[src/rtl/adpcm_update_sched_if.sv]
// Bus bundle for adpcm_update_sched: upward ap_ctrl_hs handshake, per-sub-block
// start/done, per-client memory requests, and the shared memory port.
interface adpcm_update_sched_if #(
  parameter int NUM_SUB = 3,
  parameter int AW      = 3,
  parameter int DW      = 32
);
  // Handshake: ap_start is a level request sampled only while idle; ap_done and
  // ap_ready pulse together for one cycle at sequence end. sub_start[i] is held
  // for every cycle block i runs and drops the cycle after sub_done[i] is seen.
  logic                    ap_start;
  logic                    ap_done;
  logic                    ap_idle;
  logic                    ap_ready;
  logic [NUM_SUB-1:0]      skip_mask;
  logic [NUM_SUB-1:0]      sub_start;
  logic [NUM_SUB-1:0]      sub_done;
  logic [NUM_SUB*AW-1:0]   c_address;
  logic [NUM_SUB-1:0]      c_ce;
  logic [NUM_SUB-1:0]      c_we;
  logic [NUM_SUB*DW-1:0]   c_d;
  logic [AW-1:0]           mem_address;
  logic                    mem_ce;
  logic                    mem_we;
  logic [DW-1:0]           mem_d;
  logic [NUM_SUB-1:0]      grant;
  logic                    timeout_err;
  logic [15:0]             run_cycles;
  logic [1:0]              dbg_state;

  modport master (
    output ap_start, skip_mask, sub_done, c_address, c_ce, c_we, c_d,
    input  ap_done, ap_idle, ap_ready, sub_start, mem_address, mem_ce, mem_we,
           mem_d, grant, timeout_err, run_cycles, dbg_state
  );

  modport slave (
    input  ap_start, skip_mask, sub_done, c_address, c_ce, c_we, c_d,
    output ap_done, ap_idle, ap_ready, sub_start, mem_address, mem_ce, mem_we,
           mem_d, grant, timeout_err, run_cycles, dbg_state
  );
endinterface

[src/rtl/adpcm_update_sched.sv]
// Sequences the ADPCM predictor-update sub-blocks and muxes their shared memory port.
// Optional cycle statistics on run_cycles are enabled by ADPCM_SCHED_STATS_EN.
module adpcm_update_sched #(
  parameter int NUM_SUB = 3,
  parameter int AW      = 3,
  parameter int DW      = 32,
  parameter int TIMEOUT = 255
) (
  input  logic                 ap_clk,
  input  logic                 ap_rst,
  adpcm_update_sched_if.slave  bus
);
  localparam int IW = $clog2(NUM_SUB + 1);

  typedef enum logic [1:0] {S_IDLE, S_SELECT, S_RUN, S_DONE} state_t;

  state_t             r_state, w_state_nxt;
  logic [IW-1:0]      r_idx, w_idx_nxt;
  logic [15:0]        r_cnt, w_cnt_nxt;
  logic [NUM_SUB-1:0] r_mask, w_mask_nxt;
  logic               r_err, w_err_nxt;
  logic               w_cur_mask;
  logic               w_cur_done;

  always_ff @(posedge ap_clk or posedge ap_rst) begin
    if (ap_rst) begin
      r_state <= S_IDLE;
      r_idx   <= '0;
      r_cnt   <= '0;
      r_mask  <= '0;
      r_err   <= 1'b0;
    end else begin
      r_state <= w_state_nxt;
      r_idx   <= w_idx_nxt;
      r_cnt   <= w_cnt_nxt;
      r_mask  <= w_mask_nxt;
      r_err   <= w_err_nxt;
    end
  end

  always_comb begin
    w_cur_mask = 1'b0;
    w_cur_done = 1'b0;
    for (int i = 0; i < NUM_SUB; i++) begin
      if (r_idx == IW'(i)) begin
        w_cur_mask = r_mask[i];
        w_cur_done = bus.sub_done[i];
      end
    end
  end

  always_comb begin
    w_state_nxt = r_state;
    w_idx_nxt   = r_idx;
    w_cnt_nxt   = r_cnt;
    w_mask_nxt  = r_mask;
    w_err_nxt   = r_err;
    case (r_state)
      S_IDLE: begin
        if (bus.ap_start) begin
          w_mask_nxt  = bus.skip_mask;
          w_idx_nxt   = '0;
          w_err_nxt   = 1'b0;
          w_state_nxt = S_SELECT;
        end
      end
      S_SELECT: begin
        if (r_idx == IW'(NUM_SUB)) begin
          w_state_nxt = S_DONE;
        end else if (w_cur_mask) begin
          w_idx_nxt = r_idx + IW'(1);
        end else begin
          w_cnt_nxt   = '0;
          w_state_nxt = S_RUN;
        end
      end
      S_RUN: begin
        // A done on the last allowed cycle wins over the abort below.
        if (w_cur_done) begin
          w_idx_nxt   = r_idx + IW'(1);
          w_state_nxt = S_SELECT;
        end else begin
          if (r_cnt != 16'hFFFF) w_cnt_nxt = r_cnt + 16'd1;
          if (r_cnt >= 16'(TIMEOUT - 1)) begin
            w_err_nxt   = 1'b1;
            w_state_nxt = S_DONE;
          end
        end
      end
      S_DONE: w_state_nxt = S_IDLE;
      default: w_state_nxt = S_IDLE;
    endcase
  end

  always_comb begin
    bus.grant       = '0;
    bus.mem_address = '0;
    bus.mem_ce      = 1'b0;
    bus.mem_we      = 1'b0;
    bus.mem_d       = '0;
    for (int i = 0; i < NUM_SUB; i++) begin
      if ((r_state == S_RUN) && (r_idx == IW'(i))) begin
        bus.grant[i]    = 1'b1;
        bus.mem_address = bus.c_address[i*AW +: AW];
        bus.mem_ce      = bus.c_ce[i];
        bus.mem_we      = bus.c_we[i];
        bus.mem_d       = bus.c_d[i*DW +: DW];
      end
    end
  end

  assign bus.sub_start   = bus.grant;
  assign bus.ap_done     = (r_state == S_DONE);
  assign bus.ap_ready    = (r_state == S_DONE);
  assign bus.ap_idle     = (r_state == S_IDLE) && !bus.ap_start;
  assign bus.timeout_err = r_err;
  assign bus.dbg_state   = r_state;

`ifdef ADPCM_SCHED_STATS_EN
  logic [15:0] r_stat_cnt;
  logic [15:0] r_run_cycles;
  logic [15:0] w_stat_inc;

  assign w_stat_inc = (r_stat_cnt == 16'hFFFF) ? r_stat_cnt : r_stat_cnt + 16'd1;

  // The DONE cycle itself is counted, hence latching the incremented value.
  always_ff @(posedge ap_clk or posedge ap_rst) begin
    if (ap_rst) begin
      r_stat_cnt   <= '0;
      r_run_cycles <= '0;
    end else if (r_state == S_IDLE) begin
      if (bus.ap_start) r_stat_cnt <= '0;
    end else begin
      r_stat_cnt <= w_stat_inc;
      if (r_state == S_DONE) r_run_cycles <= w_stat_inc;
    end
  end

  assign bus.run_cycles = r_run_cycles;
`else
  assign bus.run_cycles = '0;
`endif
endmodule

[src/flat_wrapper.sv]
// flat-port wrapper written by rule: the top's interface ports become plain ports
module adpcm_update_sched_flat 
#(
  parameter int NUM_SUB = 3,
  parameter int AW      = 3,
  parameter int DW      = 32,
  parameter int TIMEOUT = 255
)
  (ap_clk, ap_rst, bus_ap_start, bus_skip_mask, bus_sub_done, bus_c_address, bus_c_ce, bus_c_we, bus_c_d, bus_ap_done, bus_ap_idle, bus_ap_ready, bus_sub_start, bus_mem_address, bus_mem_ce, bus_mem_we, bus_mem_d, bus_grant, bus_timeout_err, bus_run_cycles, bus_dbg_state);
  adpcm_update_sched_if #(.NUM_SUB(NUM_SUB), .AW(AW), .DW(DW)) bus_i ();
  input  logic ap_clk;
  input  logic ap_rst;
  input wire logic [$bits(bus_i.ap_start)-1:0] bus_ap_start;
  input wire logic [$bits(bus_i.skip_mask)-1:0] bus_skip_mask;
  input wire logic [$bits(bus_i.sub_done)-1:0] bus_sub_done;
  input wire logic [$bits(bus_i.c_address)-1:0] bus_c_address;
  input wire logic [$bits(bus_i.c_ce)-1:0] bus_c_ce;
  input wire logic [$bits(bus_i.c_we)-1:0] bus_c_we;
  input wire logic [$bits(bus_i.c_d)-1:0] bus_c_d;
  output wire logic [$bits(bus_i.ap_done)-1:0] bus_ap_done;
  output wire logic [$bits(bus_i.ap_idle)-1:0] bus_ap_idle;
  output wire logic [$bits(bus_i.ap_ready)-1:0] bus_ap_ready;
  output wire logic [$bits(bus_i.sub_start)-1:0] bus_sub_start;
  output wire logic [$bits(bus_i.mem_address)-1:0] bus_mem_address;
  output wire logic [$bits(bus_i.mem_ce)-1:0] bus_mem_ce;
  output wire logic [$bits(bus_i.mem_we)-1:0] bus_mem_we;
  output wire logic [$bits(bus_i.mem_d)-1:0] bus_mem_d;
  output wire logic [$bits(bus_i.grant)-1:0] bus_grant;
  output wire logic [$bits(bus_i.timeout_err)-1:0] bus_timeout_err;
  output wire logic [$bits(bus_i.run_cycles)-1:0] bus_run_cycles;
  output wire logic [$bits(bus_i.dbg_state)-1:0] bus_dbg_state;
  assign bus_i.ap_start = bus_ap_start;
  assign bus_i.skip_mask = bus_skip_mask;
  assign bus_i.sub_done = bus_sub_done;
  assign bus_i.c_address = bus_c_address;
  assign bus_i.c_ce = bus_c_ce;
  assign bus_i.c_we = bus_c_we;
  assign bus_i.c_d = bus_c_d;
  assign bus_ap_done = bus_i.ap_done;
  assign bus_ap_idle = bus_i.ap_idle;
  assign bus_ap_ready = bus_i.ap_ready;
  assign bus_sub_start = bus_i.sub_start;
  assign bus_mem_address = bus_i.mem_address;
  assign bus_mem_ce = bus_i.mem_ce;
  assign bus_mem_we = bus_i.mem_we;
  assign bus_mem_d = bus_i.mem_d;
  assign bus_grant = bus_i.grant;
  assign bus_timeout_err = bus_i.timeout_err;
  assign bus_run_cycles = bus_i.run_cycles;
  assign bus_dbg_state = bus_i.dbg_state;
  adpcm_update_sched #(.NUM_SUB(NUM_SUB), .AW(AW), .DW(DW), .TIMEOUT(TIMEOUT)) u_core (.ap_clk(ap_clk), .ap_rst(ap_rst), .bus(bus_i));
endmodule
[config.mk]
export PLATFORM = asap7
export DESIGN_NAME = adpcm_update_sched_flat
export DESIGN_NICKNAME = d
export VERILOG_FILES = /design/src/rtl/adpcm_update_sched_if.sv /design/src/rtl/adpcm_update_sched.sv /design/src/flat_wrapper.sv
export SDC_FILE = /design/constraint.sdc
export NUM_CORES = 1
export LEC_CHECK = 0
export ABC_CLOCK_PERIOD_IN_PS = 287
export BUFFER_PORTS_ARGS = -buffer_cell BUFx2_ASAP7_75t_R
export CAP_MARGIN = 20
export CORE_AREA = 1 1 13.8 10.2
export CORNER = BC
export DETAILED_ROUTE_END_ITERATION = 8
export DIE_AREA = 0 0 14.8 11.2
export HOLD_SLACK_MARGIN = 8.0
export PLACE_DENSITY = 0.68
export SYNTH_ARGS = -nofsm -noshare
export SYNTH_HDL_FRONTEND = slang
export SYNTH_SLANG_ARGS = --single-unit
[constraint.sdc]
# times in ps, capacitances in fF
create_clock -name ap_clk -period 287 [get_ports ap_clk]
set_clock_uncertainty 15 [all_clocks]
set_input_delay 28.7 -clock ap_clk [delete_from_list [all_inputs] [get_ports ap_clk]]
set_output_delay 28.7 -clock ap_clk [all_outputs]
set_load 5 [all_outputs]
### After elaboration in Yosys (flattened, before gate mapping)

Cells that the tools add are included.

* shift-type cells: 0
* $add $sub $neg: 2
* multipliers: 0
* equal/unequal tests: 17
* reduce and logical (&&, ||, !) cells: 15
* div/mod/pow operators: 0
* muxes and demuxes: 41
* $lt $le $gt $ge: 1
* bitwise logic cells: 0

Operators with widths (number)
* 2-to-1 mux 32 bit: 3
* 2-to-1 mux 16 bit: 4
* one-hot mux 16 bit (2 select lines): 1
* 2-to-1 mux 1 bit: 18
* 2-to-1 mux 2 bit: 9
* adder 16 x 1 -> 16 bit (second input constant): 1
* >= comparator 16 x 8 -> 1 bit (second input constant): 1
* != test 16 bit (second input constant): 1
* AND reduction 5 bit: 2
* 2-to-1 mux 3 bit: 3
* equality test 2 bit (second input constant): 4
* != test 2 x 1 -> 1 bit (second input constant): 4
* != test 2 bit (second input constant): 4
* one-hot mux 2 bit (4 select lines): 1
* one-hot mux 2 bit (3 select lines): 1
* equality test 2 x 1 -> 1 bit (second input constant): 2
* logical AND 1 bit: 4
* zero test 2 bit: 2
* AND reduction 4 bit: 1
* nonzero test 2 bit: 2
* != test 3 x 1 -> 1 bit (second input constant): 1
* != test 3 bit (second input constant): 1
* AND reduction 3 bit: 1
* nonzero test 3 bit: 1
* other kinds (4): 4

* bits in read-only memories: 0
* logic and storage cells: 81
* memories kept: 0
* bits in latches: 0
* bits in writable memories: 0
* register bits after elaboration: 24

### Logic depth before layout (Yosys ltp)

* depth after elaboration: 7
* gate-level depth with buffers: 8
* depth with buffers taken out: 5

### Worst setup path before layout

Ideal clock, no wire load.

* path kind: register -> output
* start point: register u_core.r_state[1] (netlist: u_core.bus.dbg_state[1])
* end point: output bus_sub_start[1]
* buffers on the path: 4
* cell stages (with the launch flop): 8
* slack: 40.8 ps
* arrival time: 202.5 ps
* cell sequence: DFFASRHQNx1 > BUFx2 > INVx2 > AND2x2 > BUFx2 > BUFx2 > AND3x1 > BUFx2

* cells in the longest elaborated chain, start to end: 3

RTL lines
* start: declaration: line adpcm_update_sched.sv:17 `state_t r_state, w_state_nxt;`
* start signal: assignment: line adpcm_update_sched.sv:33 `r_state <= w_state_nxt;`
* equality test 2 bit: line adpcm_update_sched.sv:102 `if ((r_state == S_RUN) && (r_idx == IW'(i))) begin`
* logical AND 1 bit: line adpcm_update_sched.sv:102
* 2-to-1 mux 1 bit: line adpcm_update_sched.sv:102
* end: declaration: line flat_wrapper.sv:23 `output wire logic [$bits(bus_i.sub_start)-1:0] bus_sub_start;`

No other way between the ends.

### Worst setup path in the final report

* start point: register u_core.r_idx[0]
* end point: output bus_mem_d[16]

* cells in the longest elaborated chain, start to end: 5
* elaborated cells between the ends (all ways): 9
* those cells by class: eq/ne (2); mux (3); reduce/logical (4)

RTL lines
* start: declaration: line adpcm_update_sched.sv:18 `logic [IW-1:0] r_idx, w_idx_nxt;`
* start signal: assignment: line adpcm_update_sched.sv:34 `r_idx <= w_idx_nxt;`
* zero test 2 bit: line adpcm_update_sched.sv:102
* logical AND 1 bit: line adpcm_update_sched.sv:102
* 2-to-1 mux 32 bit (2 in series): line adpcm_update_sched.sv:102
* 2-to-1 mux 32 bit *: line adpcm_update_sched.sv:102
* end: declaration: line flat_wrapper.sv:27 `output wire logic [$bits(bus_i.mem_d)-1:0] bus_mem_d;`

Mark *: on every way between the ends. The rest lies on a longest branch, timed or not.

==> impl_metrics.py <==
metrics = {
    "yosys": {
        "avgSynthCellArea_um2": 0.1073,
        "synthesis.area_um2": 44.76,
        "synthFlopType": "DFFASRHQNx1",
        "async_flop_share_pct": 100.0,
        "synth_comb_area_leader": "simple AND/OR/NAND/NOR gates",
        "ys_types": 36,
        "yosysWarnings": 1,
        "synth-adder-area-share_pct": 0,
        "ys_seq_area_share_pct": 20.33,
        "synth-simple-area-share_pct": 35.37,
        "synth_compound_area_share_pct": 31.04,
        "netlist_instances": 417,
        "synth_xor_area_share_pct": 0,
        "ys_seq_elements": 24,
    },
    "setup_path": {
        "path_class": "flop to output pin",
        "arrival_ps": 239,
        "r2r_start": "u_core.r_idx[0]$_DFFE_PP0P_",
        "crit_family": "buffers and inverters",
        "crit_buf_inv": 2,
        "path_max_fanout": 42,
        "start_kind": "flop",
        "critPathMaxStageDelay_ps": 56,
        "critPathCaptureType": "output pin",
        "cp_cell_sequence": "BUFx3 > AND2x2 > AO21x1 > AO21x1 > AND2x2 > BUFx2",
        "critPathRequiredTime_ps": 243,
        "startpoint": "u_core.r_idx[0]$_DFFE_PP0P_",
        "cpMaxStageDelayCell": "DFFASRHQNx1",
    },
    "cts": {
        "numCtsBuffers": 3,
        "clkSinkCount": 24,
        "clockRootBuffer": "BUFx4",
        "cts.path.max_buffers": 2,
        "cts.repair.resized": 0,
        "htreeDepth": 1,
        "clk_pin_slew_ps": 21,
        "cts_tree": "done",
        "clkLatencyLatePin_ps": 41,
    },
    "grt": {
        "grt_pass1_wl_mm": 1.980,
        "grt_remaining_overflow": 0,
        "grtUsageTotal_pct": 9.165,
        "grt_max_degree": 43,
        "grt_pass1_vias": 4165,
    },
    "floorplanning": {
        "die_x_um": 14.80,
        "start_util_pct": 39.42,
        "row_count": 33,
        "dieArea_um2": 165.8,
        "die_height_um": 11.20,
        "core_area_um2": 113.5,
        "io_pins": 185,
    },
    "sta": {
        "worstMarginPinSlew_ps": 149.6,
        "fin_crit_ps": 282.9,
        "slew_headroom_pct": 53.25,
        "fmax_mhz": 3535,
        "fin_crit_sh_pct": 98.57,
        "setup_viol": 0,
        "finalHoldViolations": 0,
        "rsz0062_at_grt": "false",
        "maxSlewViolCount": 0,
        "tns_ps": 0,
        "whs_ps": 7.340,
    },
    "run": {
        "cap_violations": 0,
    },
    "detailed_routing": {
        "routed.top_layer": "M5",
        "vias_per_cell": 6.817,
        "drc": 0,
        "drt-pass1-iter-count": 4,
        "wire_per_inst_um": 1.945,
        "drt_wl_total_mm": 1.276,
        "wl_m4_um": 171,
        "ant_nets": 0,
        "num_vias": 4472,
        "route.m3.wl_um": 561,
        "wl_m2_um": 430,
        "drt_iter0_drc": 150,
    },
    "power_and_ir_drop": {
        "power.density_nw_per_um2": 22060,
        "peakVddDrop_mv": 5.878,
        "p_leak_nw": 34.36,
    },
    "layout": {
        "drive_gt1_share_pct": 51.69,
        "fillCellCount": 663,
        "layout-area-overhead-vs-synth_pct": 30.45,
        "nets": 712,
        "mostFrequentLayoutCells": "174 x BUFx2, 87 x AO21x1, 86 x AND2x2",
        "final_common_cell": "BUFx2",
        "diodes": 0,
    },
    "hold_path": {
        "holdCritPathClass": "input port to asynchronous set/reset pin",
    },
    "place": {
        "place.gp.congestion": 0.5929,
        "portBuffers": 168,
        "dp_hpwl_mm": 1.004,
    },
    "run_status": {
        "status": "finished clean",
    },
}
==> worst register-to-register path: stages (launching register included) <==
cell and delay [ps]:
DFFASRHQNx1 55, BUFx6f 28, NAND2x1 9, OA211x2 27
OR4x1 31, BUFx3 27, AO221x1 28, OA211x2 25
==> power by group <==
group / switching (mW) / total (mW) / internal [mW] / leakage [nW]
Combinational: 0.578 / 1.08 / 0.499 / 31.6
Sequential: 0.0248 / 0.148 / 0.123 / 2.54
Clock: 0.0372 / 0.0626 / 0.0254 / 0.228
Total: 0.640 / 1.29 / 0.648 / 34.4
==> per-stage QoR <==
stage / power [mW] / util [%] / area (µm²) / worst slack (ps) / cells
after floorplan: 1.096 / - / 46.42 / 40.76 / 455
after global placement: 1.218 / 50.77 / 57.65 / 42.88 / 647
after detailed placement: 1.225 / 50.77 / 57.65 / 41.09 / 647
after CTS: 1.289 / 51.43 / 58.39 / 12.60 / 656
after global routing: 1.339 / 51.43 / 58.39 / 0.08887 / 656
final: 1.288 / 51.43 / 58.39 / 4.110 / 656
==> registers in the layout (all words and copies together), names as in the netlist <==
signal,count
u_core.r_cnt,16
u_core.bus.timeout_err,1
u_core.bus.dbg_state,2
u_core.r_idx,2
u_core.r_mask,3
==> cells in the mapped netlist, drive strengths merged, types with 4 or more instances <==
cell,number,area share [%]
AOI21,4,1.0
AOI211,4,1.6
INV,23,2.3
DFFASRHQN,24,20
AND3,43,8.4
OA211,5,1.3
AO32,10,2.6
AND2,86,17
AND4,4,0.91
OR4,7,1.6
NOR2,9,1.9
OA21,6,1.4
OAI22,8,2.6
AO21,87,17
NOR3,5,1.8
NAND2,9,1.9
BUF,62,11
==> cell families (layout without fill, tap and decap cells) <==
kind of cell / after synthesis / count (layout)
DFF: 24 / 24
other: 2 / 40
and+or+nand+nor: 172 / 172
buffers and inverters: 85 / 220
AOI/OAI and AO/OA: 134 / 134
==> worst paths after layout <==
path / to / slack (ps) / cells after the start
hold reg to reg: u_core.r_cnt[7]$_DFFE_PP0P_ / 27 / 1
max in group asynchronous: u_core.r_cnt[15]$_DFFE_PP0P_ / 225 / 2
hold / removal: u_core.r_mask[2]$_DFFE_PP0P_ / 7 / 2
min in group ap_clk: u_core.r_mask[0]$_DFFE_PP0P_ / 8 / 4
setup / recovery: bus_mem_d[16] / 4 / 6
setup reg to reg: u_core.r_cnt[6]$_DFFE_PP0P_ / 37 / 7
==> what timing repair did <==
action | in CTS | in global routing
hold buffers | 6 | 0
hold endpoints to repair | 3 | 0
setup buffers | 0 | 0
==> area by class of cell <==
cell class	count	area [µm²]	area share, %
tap	66	1.925	3.296
multi-input combinational	306	29.73	50.91
sequential	24	9.098	15.58
timing repair buffer	194	14.55	24.92
inverter	23	1.035	1.773
clock buffer	3	0.3062	0.5243
tie	40	1.750	2.996
==> metal layers <==
layer	GRT usage [%]	vias up
M4	3.045	118
M3	16.76	386
M7	0	-
M5	4.836	0
M6	0	0
M2	20.49	2235
M1	-	1733
No activity file was read; power rests on OpenSTA's default activity.
